### src/rtl/rom_arbiter.sv
// ---------------------------------------------------------------------------
// rom_arbiter
// Shares one synchronous ROM port between two requesters. An idle arbiter
// grants combinationally, so a grant and its address sample happen in the
// same cycle. The read is then issued, waited out for ROM_LAT cycles and
// captured into rdata. Only one read is in flight at a time.
//
// Ports
//   sys_clk    : single clock, all state on the rising edge
//   rst        : asynchronous active-high reset
//   req0/req1  : read requests, held high until the matching gnt
//   addr0/1    : word addresses, stable while the request is high
//   gnt0/gnt1  : one-cycle pulse, request accepted and address sampled
//   vld0/vld1  : one-cycle pulse, rdata holds that requester's result
//   rdata      : registered read result shared by both requesters
//   busy       : high whenever an access is in flight (state not IDLE)
//   rom_ena    : registered ROM enable, high for exactly one cycle per read
//   rom_addra  : registered ROM address, holds while rom_ena is low
//   rom_douta  : ROM read data, valid ROM_LAT cycles after the enable
// ---------------------------------------------------------------------------
module rom_arbiter #(
   parameter int ADDR_W  = 4,
   parameter int DATA_W  = 16,
   parameter int ROM_LAT = 1
) (
   input  logic              sys_clk,
   input  logic              rst,
   input  logic              req0,
   input  logic [ADDR_W-1:0] addr0,
   output logic              gnt0,
   output logic              vld0,
   input  logic              req1,
   input  logic [ADDR_W-1:0] addr1,
   output logic              gnt1,
   output logic              vld1,
   output logic [DATA_W-1:0] rdata,
   output logic              busy,
   output logic              rom_ena,
   output logic [ADDR_W-1:0] rom_addra,
   input  logic [DATA_W-1:0] rom_douta
);

   typedef enum logic [1:0] {
      IDLE    = 2'd0,
      ISSUE   = 2'd1,
      WAIT    = 2'd2,
      CAPTURE = 2'd3
   } state_t;

   localparam logic [1:0] LAT_LOAD = 2'(ROM_LAT - 1);

   state_t              r_state;
   state_t              w_nextState;
   logic [1:0]          r_count;
   logic                r_owner;
   logic                r_lastServed;
   logic                r_romEna;
   logic [ADDR_W-1:0]   r_romAddr;
   logic [DATA_W-1:0]   r_rdata;
   logic                r_vld0;
   logic                r_vld1;
   logic                w_anyReq;
   logic                w_winner;
   logic                w_grant;

   // Arbitration. A lone requester always wins; on a tie the requester that
   // was not served last wins. Requests are masked while rst is high so no
   // grant can be issued during reset.
   always_comb begin
      w_anyReq = (req0 | req1) & ~rst;
      w_winner = (req0 & req1) ? ~r_lastServed : req1;
      w_grant  = (r_state == IDLE) & w_anyReq;
   end

   // State register.
   always_ff @(posedge sys_clk or posedge rst) begin
      if (rst) begin
         r_state <= IDLE;
      end else begin
         r_state <= w_nextState;
      end
   end

   // Next-state logic. WAIT leaves when the counter is about to reach zero,
   // so CAPTURE lands exactly ROM_LAT cycles after the ISSUE cycle.
   always_comb begin
      w_nextState = r_state;
      case (r_state)
         IDLE:    if (w_grant) w_nextState = ISSUE;
         ISSUE:   w_nextState = (ROM_LAT > 1) ? WAIT : CAPTURE;
         WAIT:    if (r_count <= 2'd1) w_nextState = CAPTURE;
         CAPTURE: w_nextState = IDLE;
         default: w_nextState = IDLE;
      endcase
   end

   // Output logic driven from the state and the arbitration result.
   always_comb begin
      gnt0 = w_grant & ~w_winner;
      gnt1 = w_grant & w_winner;
      busy = (r_state != IDLE);
   end

   // Datapath. The ROM enable is set on the grant edge so it is high only
   // during ISSUE. The owner is remembered so the capture edge knows which
   // valid to pulse; a reset mid-access clears everything, which drops the
   // pending valid.
   always_ff @(posedge sys_clk or posedge rst) begin
      if (rst) begin
         r_romEna     <= 1'b0;
         r_romAddr    <= '0;
         r_owner      <= 1'b0;
         r_lastServed <= 1'b1;
         r_count      <= 2'd0;
         r_rdata      <= '0;
         r_vld0       <= 1'b0;
         r_vld1       <= 1'b0;
      end else begin
         r_romEna <= w_grant;
         if (w_grant) begin
            r_romAddr    <= w_winner ? addr1 : addr0;
            r_owner      <= w_winner;
            r_lastServed <= w_winner;
         end
         if (r_state == ISSUE) begin
            r_count <= LAT_LOAD;
         end else if (r_state == WAIT) begin
            r_count <= r_count - 2'd1;
         end
         if (r_state == CAPTURE) begin
            r_rdata <= rom_douta;
         end
         r_vld0 <= (r_state == CAPTURE) & ~r_owner;
         r_vld1 <= (r_state == CAPTURE) & r_owner;
      end
   end

   assign rom_ena   = r_romEna;
   assign rom_addra = r_romAddr;
   assign rdata     = r_rdata;
   assign vld0      = r_vld0;
   assign vld1      = r_vld1;

endmodule

### config.mk
export PLATFORM = asap7
export DESIGN_NAME = rom_arbiter
export DESIGN_NICKNAME = d
export VERILOG_FILES = /design/src/rtl/rom_arbiter.sv
export SDC_FILE = /design/constraint.sdc
export NUM_CORES = 1
export LEC_CHECK = 0
export ABC_AREA = 1
export BUFFER_PORTS_ARGS = -buffer_cell BUFx2_ASAP7_75t_R
export CAP_MARGIN = 25
export CORE_MARGIN = 1
export CORE_UTILIZATION = 55
export CORNER = BC
export DETAILED_ROUTE_END_ITERATION = 16
export GPL_TIMING_DRIVEN = 0
export HOLD_SLACK_MARGIN = 10.0
export PLACE_DENSITY = 0.86
export SLEW_MARGIN = 25
export SYNTH_ARGS = -nofsm -noshare
export SYNTH_HDL_FRONTEND = slang
export SYNTH_SLANG_ARGS = --single-unit
### constraint.sdc
# times in ps, capacitances in fF
create_clock -name sys_clk -period 330 [get_ports sys_clk]
set_clock_uncertainty 15 [all_clocks]
set_input_delay 0 -clock sys_clk [delete_from_list [all_inputs] [get_ports sys_clk]]
set_output_delay 0 -clock sys_clk [all_outputs]
set_load 5 [all_outputs]
==> impl_results.md, run 1 <==
- Status: did not finish
- Stopped at: 4_1_cts
- Error: [ERROR DPL-0033] detailed placement checks failed during check placement.
- Die Y-Extent: 8.081 µm
- Mapped Avg Cell Area: ~0.14 µm²
- Die X: 8.081 µm
- Synth Flop Type: DFFASRHQNx1
- Seq cells post-synth: 29
- Commonest cells post-synth: INVx1, DFFASRHQNx1, AND3x1
- Post-cts sizing count: 0
- DP HPWL: 290.4 µm
- Count leader, synth: INVx1
- Synth top area share: 54.05%
- Hold_buf cts: 103
- Setup WS pre-CTS: 140.5 ps
- Initial Util: 56.62%
- Adder-Cell Fraction of Synth Area: 0%
- Std cell rows: 22
- Leading area contributor after synthesis: DFFASRHQNx1
- Longest Clk Path Bufs: 2
- Placer Congestion: 0.4944
- Post-Synthesis Cells: around 150
- Clock sinks: 29
- Seq/Total Area, Yosys: a little over half
- Ys async rst share: 100.0%
- I/O pin cnt: 54
- Largest family of logic cells by synthesized area: simple AND/OR/NAND/NOR gates
- Area of the mapped netlist: 20.34 µm²
- Num CTS Buffers: 5
- YS warnings: 1
- Top cells by area, synth: DFFASRHQNx1, AND3x1, AO21x1
- Simple logic cell fraction of the synthesized area: between 10% and 20%
- Synth unique cells: 17
- Placed Instances: 271
- H-tree Lvls: 2
- PortBufs: 53
- Root Buffer: BUFx2
- Post-CTS Repair Setup Buffers: 0
- Xor and xnor area share after synthesis: 0%
- Compound-Gate Fraction of Synth Area: around 16%
kinds of logic after synthesis:
kind of cell	count (synthesis)
flops	29
compound gates	32
other cells	1
buf+inv	42
simple gates	42
through the flow:
step	hold WS (ps)	util, %	area, µm²
after floorplan	-12.01	-	21.56
after global placement	0.6296	74.35	26.71
after detailed placement	0.9634	74.35	26.71
==> run 2, diff against run 1 <==
CORE_AREA = 1 1 9.1 9.3   (was default)
CORE_MARGIN = default   (was 1)
CORE_UTILIZATION = default   (was 55)
DIE_AREA = 0 0 10.1 10.3   (was default)
HOLD_SLACK_MARGIN = default   (was 10.0)
PLACE_DENSITY = default   (was 0.86)
PLACE_DENSITY_LB_ADDON = 0.15   (was default)
==> run 2 against run 1 <==
  * The flow now finishes without violations
  * Area after synthesis unchanged
  * Synthesized cell count stayed put
==> impl_results.md, run 2 <==
- YS warnings: 1
- PortBufs: 53
- Final core occ: about 52%
- Post-CTS Repair Setup Buffers: 0
- Share of cells above drive strength 1: 49.05%
- Post-layout instance area: 33.99 µm²
- Worst-path clk slew: between 20 and 25 ps
- Setup TNS: 0 ps
- Final worst slack: 122.1 ps
- WS Path Type: reg2out
- Final setup vio count: 0
- RSZ-0062 raised after global routing: no
- First-pass GRT wire length: 800 µm
- DP HPWL: 291.5 µm
- Fmax: 4809 MHz
- Compound-Gate Fraction of Synth Area: 15.77%
- Leading area contributor after synthesis: DFFASRHQNx1
- Top cells by area, synth: DFFASRHQNx1, AND3x1, AO21x1
- Slew HR: a little under three quarters
- Synth top area share: 54.05%
- Filler cell count: 370
- Vias: 1838
- CP endpoint: gnt1
- Post-cts sizing count: 0
- Initial Util: between 30% and 40%
- Die Y-Extent: 10.30 µm
- Core area: 65.17 µm²
- Area Growth Syn to Fin: 67.10%
- Crit path max-delay family: flip-flops
- Num CTS Buffers: 5
- Final cell count without fillers: approximately 380
- Std cell rows: 30
- Root Buffer: BUFx2
- Sequential Area: about 11 µm²
- Vias per cell: 4.888
- P_leak: 15.71 nW
- Synth Flop Type: DFFASRHQNx1
- Crit end category: output port
- Total power draw: approximately 830 µW
- Area of the mapped netlist: 20.34 µm²
- Routed WL: 463 µm
- Die area: 104.0 µm²
- CP peak stage delay: slightly above 50 ps
- Setup WS pre-CTS: 135.3 ps
- Adder-Cell Fraction of Synth Area: 0%
- Final critical-path required period: 207.9 ps
- Placed Instances: 287
- Largest family of logic cells by synthesized area: simple AND/OR/NAND/NOR gates
- Count leader, synth: INVx1
- Clock Latency Late Sink: approximately 37 ps
- Placed Area: 27.18 µm²
- Final Hold Slack: about 1.2 ps
- Global route total overflow: 0
- Maximum resistive drop on vdd: 3.686 mV
- Flop-to-flop setup slack: 139 ps
- Critical Path Fanout Max: 10
- Number of flip-flops in the largest register: 16
- Global router's overall resource usage: under 10%
- Number of global-route vias before repair: 1919
- FF-to-FF Start: r_state[0]
- Worst path depth: 5
- Worst Setup Start Kind: register
- Status: finished clean
- Number of diodes: 0
- Synth unique cells: 17
- Crit path DAT: 193 ps
- Commonest non-fill, non-tap cells in the layout: BUFx2, INVx1, DFFASRHQNx1, TIEHIx1, AND3x1
- Max Slew Vio Count: 0
- Post-Synthesis Cells: 146
- Xor and xnor area share after synthesis: 0%
- Final hold vios: 0
- Largest net degree at the start of global routing: 29
- Starting DRT DRC Count: 38
- Worst R2R End: rdata[7]
- CTS tree: done
- Mapped Avg Cell Area: 0.1393 µm²
- Seq/Total Area, Yosys: 54.05%
- Nets: between 300 and 400
- Seq cells post-synth: 29
- CP max-delay cell: DFFASRHQNx1
- Crit-path cells: OAI21x1 > INVx1 > NAND2x2 > INVx2 > BUFx2
- Clock sinks: 29
- Slew @ Worst Pin: slightly above 90 ps
- Crit path launch: r_lastServed
- Commonest cells post-synth: INVx1, DFFASRHQNx1, AND3x1
- Ys async rst share: 100.0%
- Avg WL per Cell: 1.231 µm
- Die X: slightly above 10 µm
- Placer Congestion: 0.4898
- H-tree Lvls: 2
- Area of the multi-input gates: 7.057 µm²
- CP required: 315 ps
- TritonRoute pass-1 iters: 3
- Critical path buffer and inverter count: 3
- DRC: 0
- I/O pin cnt: 54
- Hold crit path type: in2async
- Routed Antenna Nets: 0
- Part of the cycle the worst path needs: 63.01%
- Simple logic cell fraction of the synthesized area: 18.92%
- Commonest non-fill, non-tap cell in the layout: BUFx2
- Register-to-Register Path Depth: 7
- Max Cap Viol: 0
- PwrDens: 24380 nW/µm²
- Longest Clk Path Bufs: 2
[run 2: cell counts after synthesis]
Identical to the previous run, type by type.
[run 2: repair_timing]
item	4_1_cts	5_1_grt
endpoints found under the hold margin	53	0
hold buffers	81	0
endpoints found under the setup margin	0	0
[run 2: worst min-delay path by stage]
stage              endpoint  slack [ps]  cells past startpoint
2_1_floorplan  rom_addra[0]         -12                      2
3_3_place_gp   rom_addra[0]         0.7                      3
3_5_place_dp   rom_addra[0]         0.7                      3
4_1_cts        r_lastServed         0.6                      7
5_1_grt        r_lastServed           2                      7
6_report       r_lastServed           1                      7
[run 2: logic make-up after synthesis]
group | Yosys count
and+or+nand+nor | 42
DFF | 29
other | 1
buffers and inverters | 42
AOI/OAI and AO/OA | 32
[run 2: area by class of cell]
cell class,instances,share of cell area (%)
Tie cell,29,3.732
Multi-Input combinational cell,74,20.76
Tap cell,60,5.148
Inverter,35,4.590
Clock buffer,8,2.660
Buffer,7,2.016
Sequential cell,29,32.35
Timing Repair Buffer,134,28.74
[run 2: layer usage]
metal  routed length, µm  track usage [%]  vias to the layer above
M1                     -                -                      754
M2                   170            12.14                      956
M3                   225            12.00                       94
M4                    37            2.070                       34
M5                    30            2.781                        0
M6                     0                0                        0
M7                     0                0                        -
[run 2: tightest hold or removal path, stage by stage]
cell,delay [ps]
BUFx2,10
BUFx2,12
BUFx2,12
BUFx2,12
BUFx2,12
BUFx2,13
INVx2,7
[run 2: power breakdown]
part / internal, mW / leakage [nW] / switching [mW]
clock network: 0.0648 / 0.718 / 0.0464
registers: 0.220 / 3.30 / 0.0238
logic: 0.199 / 11.7 / 0.275
total: 0.484 / 15.7 / 0.345
Note: power is estimated with default switching activity, not from simulation.
==> run 3, diff against run 2 <==
clock period = 200 ps   (was 330 ps; I/O delays follow)
==> run 3 against run 2 <==
  * Final area is 1.0% higher
  * Critical endpoint is now rdata[7]
  * Sequential cell count stayed put
  * Sequential share of layout area is 0.33 points lower
  * Final cell count is 1.1% higher
  * Total power is 66% higher
==> impl_results.md, run 3 (synthesis gave the netlist of run 2 again) <==
- Status: finished clean
- Part of the cycle the worst path needs: 95.79%
- CP peak stage delay: 43 ps
- CTS tree: done
- Largest net degree at the start of global routing: 30
- DR WL M4: 35 µm
- Maximum resistive drop on vdd: 6.557 mV
- M2 wire length: ~170 µm
- CP required: ~210 ps
- Total power draw: about 1.4 mW
- PortBufs: 53
- RSZ-0062 raised after global routing: no
- Starting DRT DRC Count: 28
- Combinational fraction of design power: 57.4%
- Critical path buffer and inverter count: 5
- Fmax: 5220 MHz
- Area Growth Syn to Fin: 68.82%
- Wire length on M3: 223 µm
- Critical Path Fanout Max: 10
- Vias: 1863
- Slew @ Worst Pin: 96.64 ps
- Clock sinks: 29
- Core area: roughly 65 µm²
- Commonest non-fill, non-tap cells in the layout: BUFx2, INVx1, DFFASRHQNx1, TIEHIx1, AND3x1
- Sw frac: 41.54%
- Post-layout instance area: 34.34 µm²
- Clock Latency Late Sink: 37 ps
- Hold crit path type: in2async
- P_int: 803.0 µW
- Worst-path clk slew: 21 ps
- Post-cts sizing count: 0
- CP max-delay cell: DFFASRHQNx1
- CP most frequent cell: BUFx3
- Commonest non-fill, non-tap cell in the layout: BUFx2
- Crit path DAT: 200 ps
- Placed Area: 27.18 µm²
- Number of global-route vias before repair: 1943
- PwrDens: 40000 nW/µm²
- Crit path max-delay family: buffers and inverters
- TritonRoute pass-1 iters: 3
- Crit-path cells: BUFx4f > INVx1 > BUFx3 > BUFx3 > AND3x1 > BUFx2 > AO21x1
- Die area: 104.0 µm²
- Setup TNS: 0 ps
- DP HPWL: 291.5 µm
- Sequential share of power: between 20 and 30%
- WS Path Type: reg2reg
- Crit end category: register
- H-tree Lvls: 2
- Max Slew Vio Count: 0
- Avg WL per Cell: approximately 1.2 µm
- Number of flip-flops in the largest register: 16
- P_leak: 16.09 nW
- Routed Antenna Nets: 0
- Routed WL: 462 µm
- Std cell rows: 30
- Global route total overflow: 0
- Final critical-path required period: 191.6 ps
- Placer Congestion: 0.4898
- Worst Setup Start Kind: register
- Nets: 347
- Slew HR: 69.80%
- Max Cap Viol: 0
- Number of diodes: 0
- Final setup vio count: 0
- Switching power: roughly 570 µW
- DRC: 0
- Die Y-Extent: 10.30 µm
- Root Buffer: BUFx2
- Initial Util: between 30% and 40%
- Final core occ: 52.68%
- Clk pwr share: a little over an eighth
- Num CTS Buffers: 5
- Longest Clk Path Bufs: 2
- Final hold vios: 0
- First-pass GRT wire length: 802 µm
- Die X: around 10 µm
- Global router's overall resource usage: a little under 6%
- Share of cells above drive strength 1: 49.69%
- Filler cell count: between 300 and 400
- Vias per cell: 4.903
- I/O pin cnt: 54
## run 3: changes by cell type in the layout (fill, tap and decap cells not counted)
| cell | before | now |
|---|---|---|
| BUFx3 | 4 | 8 |
## run 3: through the flow
stage / hold slack [ps] / setup slack, ps / instances
after floorplan: -12.01 / 35.09 / 174
after global placement: 0.7279 / 5.928 / 287
after detailed placement: 0.6702 / 5.337 / 287
after CTS: 2.932 / 8.055 / 380
after global routing: 3.446 / 1.572 / 380
final: 2.832 / 8.415 / 380
## run 3: power groups by stage
stage               Sequential (mW)  Combinational [mW]  Clock (mW)
finish                        0.402               0.788       0.184
global route                  0.406               0.825       0.192
CTS                           0.402               0.791       0.187
detailed placement            0.409               0.698           0
global placement              0.409               0.697           0
floorplan                     0.406               0.545           0
## run 3: tightest hold or removal path, stage by stage
cell	delay, ps
BUFx2	10
BUFx2	12
BUFx2	13
INVx2	6
BUFx2	42
## run 3: final timing paths
kind | to | slack (ps) | start | cells past startpoint
hold reg to reg | r_lastServed | 26 | r_lastServed | 1
setup / recovery | rdata[7] | 8 | r_state[0] | 7
max in group asynchronous | r_lastServed | 122 | rst | 5
setup reg to reg | rdata[7] | 8 | r_state[0] | 7
min in group sys_clk | rom_addra[1] | 4 | req0 | 6
hold / removal | rdata[5] | 3 | rst | 5
## run 3: final cells by class
| cell class | instances | area [µm²] | area share, % |
|---|---|---|---|
| sequential | 29 | 10.99 | 32.02 |
| timing repair buffer | 138 | 10.12 | 29.47 |
| multi-input combinational | 74 | 7.057 | 20.55 |
| tap | 60 | 1.750 | 5.096 |
| inverter | 35 | 1.560 | 4.544 |
| tie | 29 | 1.268 | 3.694 |
| clock buffer | 8 | 0.9040 | 2.633 |
| buffer | 7 | 0.6853 | 1.996 |
## run 3: metal layers
metal / part of all wire, % / track usage (%) / vias up
M7: 0 / 0 / -
M6: 0 / 0 / 0
M5: 6.7 / 2.861 / 0
M4: 7.6 / 2.070 / 34
M3: 48 / 11.85 / 88
M2: 37 / 12.35 / 979
M1: - / - / 762
## run 3: timing repair
action	in CTS	in global routing
endpoints found under the hold margin	52	0
setup buffers	4	0
hold buffers	81	0
setup endpoints to repair	2	0
==> run 4, diff against run 3 <==
CELL_PAD_IN_SITES_DETAIL_PLACEMENT = 1   (was default)
CELL_PAD_IN_SITES_GLOBAL_PLACEMENT = 1   (was default)
CORE_AREA = 0.8 0.8 8.9 9.1   (was 1 1 9.1 9.3)
DIE_AREA = 0 0 9.7 9.9   (was 0 0 10.1 10.3)
==> run 4 against run 3 <==
  * Clock power up 2%
  * Global-route usage up 1.3 points
  * Sequential power about the same
  * Core utilization up 0.56 points
  * Register-to-register slack about the same
  * Total power up 1.7%
  * Hold slack worse by 0.95 ps
  * Die area down 7.7%
  * Clock-buffer cell count down 1
  * Final cell count up 1.1%
  * Maximum frequency up 0.20%
  * Critical path depth unchanged
  * Highest routed layer unchanged
==> impl_results.md, run 4 (synthesis gave the netlist of run 2 again) <==
- Status: finished clean
- Final hold vios: 0
- RSZ-0062 raised after global routing: no
- Final critical-path required period: 191.2 ps
- Clock Latency Late Sink: about 37 ps
- DRC: 0
- Die X: 9.700 µm
- I/O pin cnt: 54
- Nets: 351
- Share of cells above drive strength 1: between 50% and 60%
- Placer Congestion: 0.5032
- Number of diodes: 0
- Crit-path cells: BUFx4f > INVx1 > BUFx3 > BUFx3 > AND3x1 > BUFx2 > AO21x1
- Flop-to-flop setup slack: between 8 and 9 ps
- TritonRoute pass-1 iters: 2
- Routed WL: 527 µm
- Core area: approximately 65 µm²
- P_leak: 16.48 nW
- Global route total overflow: 0
- DR WL M4: 30 µm
- Number of flip-flops in the largest register: 16
- First-pass GRT wire length: 891 µm
- Crit path launch: r_state[0]
- Die Y-Extent: 9.900 µm
- Crit path DAT: 201 ps
- Max Slew Vio Count: 0
- Switching power: 587.4 µW
- Crit path max-delay family: buffers and inverters
- Starting DRT DRC Count: 18
- Longest Clk Path Bufs: 2
- CTS tree: done
- Critical Path Fanout Max: 10
- CP peak stage delay: 44 ps
- Worst path depth: 7
- Maximum resistive drop on vdd: approximately 7.1 mV
- DP HPWL: 294.3 µm
- H-tree Lvls: 2
- Commonest non-fill, non-tap cells in the layout: BUFx2, INVx1, DFFASRHQNx1, TIEHIx1, AND3x1
- Routed Antenna Nets: 0
- Worst R2R End: rdata[10]
- CP endpoint: rdata[10]
- Initial Util: 31.21%
- Sequential share of power: 28.7%
- Number of global-route vias before repair: between 2000 and 2500
- Sw frac: between 40 and 50%
- Num CTS Buffers: 5
- Slew @ Worst Pin: 96.48 ps
- FF-to-FF Start: r_state[0]
- Part of the cycle the worst path needs: about 96%
- Commonest non-fill, non-tap cell in the layout: BUFx2
- PortBufs: 53
- Die area: 96.03 µm²
- Clk pwr share: around 13%
- Std cell rows: 30
- Global router's overall resource usage: 7.242%
- Post-cts sizing count: 0
- Register-to-Register Path Depth: 7
- PwrDens: 40260 nW/µm²
- Avg WL per Cell: 1.372 µm
- Combinational fraction of design power: 57.8%
- Max Cap Viol: 0
- WS Path Type: reg2reg
- Final setup vio count: 0
- Clock sinks: 29
- CP most frequent cell: BUFx3
- P_int: 809.8 µW
- Wire length on M3: approximately 270 µm
- M2 wire length: 198 µm
- CP required: 210 ps
- Hold crit path type: in2async
- Critical path buffer and inverter count: 5
- Fmax: 5230 MHz
- Vias: 1914
- Largest net degree at the start of global routing: 30
- Slew HR: a little over two thirds
- Final core occ: 53.24%
- Root Buffer: BUFx2
- Worst Setup Start Kind: register
- Setup TNS: 0 ps
- CP max-delay cell: DFFASRHQNx1
- Area Growth Syn to Fin: 70.61%
- Crit end category: register
- Vias per cell: 4.984
- Worst-path clk slew: around 23 ps
-- run 4: cell types whose count changed in the layout (fill, tap and decap cells not counted) --
cell / delta
INVx4: +1
BUFx3: +4
BUFx2: -1
-- run 4: what timing repair did --
action,in CTS,in global routing
hold buffers,81,0
endpoints found under the hold margin,52,0
setup endpoints to repair,2,2
gates cloned,0,0
setup buffers,5,3
pin swaps,1,1
-- run 4: power groups by stage --
stage	Clock, mW	Sequential [mW]	Combinational (mW)
after global placement	0	0.409	0.698
final	0.188	0.402	0.808
after floorplan	0	0.406	0.545
after global routing	0.196	0.407	0.848
after detailed placement	0	0.410	0.700
after CTS	0.190	0.403	0.795
-- run 4: layout make-up --
class / instances / area, µm²
inverters: 35 / 1.560
flip-flops and latches: 29 / 10.99
multi-input cells: 74 / 7.057
repair buffers: 142 / 10.47
well taps: 60 / 1.750
plain buffers: 7 / 0.6853
tie cells: 29 / 1.268
fillers: 535 / 30.47
clock buffers: 7 / 0.8311
clock inverters: 1 / 0.08748
-- run 4: worst min-delay path by stage --
stage	slack [ps]	end	cells past startpoint	start
6_report	2	rom_ena	5	rst
3_5_place_dp	0.9	rom_addra[2]	3	addr1[2]
5_1_grt	2	rdata[1]	6	rom_douta[1]
4_1_cts	2	rdata[14]	6	rom_douta[14]
2_1_floorplan	-12	rom_addra[0]	2	addr1[0]
3_3_place_gp	0.6	rom_addra[2]	3	addr1[2]
-- run 4: worst min-delay path: cells and delay by family --
| family | cells | cell delay [ps] |
|---|---|---|
| buffers and inverters | 5 | 84 |
-- run 4: stage by stage --
step | total power [mW] | worst slack [ps] | std cells | cell area, µm² | hold WS (ps)
finish | 1.397 | 8.795 | 384 | 34.70 | 1.887
global route | 1.452 | 2.372 | 384 | 34.70 | 1.797
CTS | 1.388 | 6.082 | 381 | 34.44 | 1.732
detailed placement | 1.110 | 5.960 | 287 | 27.18 | 0.8997
global placement | 1.107 | 6.403 | 287 | 27.18 | 0.6207
floorplan | 0.9509 | 35.09 | 174 | 21.56 | -12.01
-- run 4: per-layer routing --
metal	part of all wire, %	GRT usage, %
M2	38	14.51
M3	51	15.59
M4	5.7	1.986
M5	5.1	3.113
M6	0	0
M7	0	0
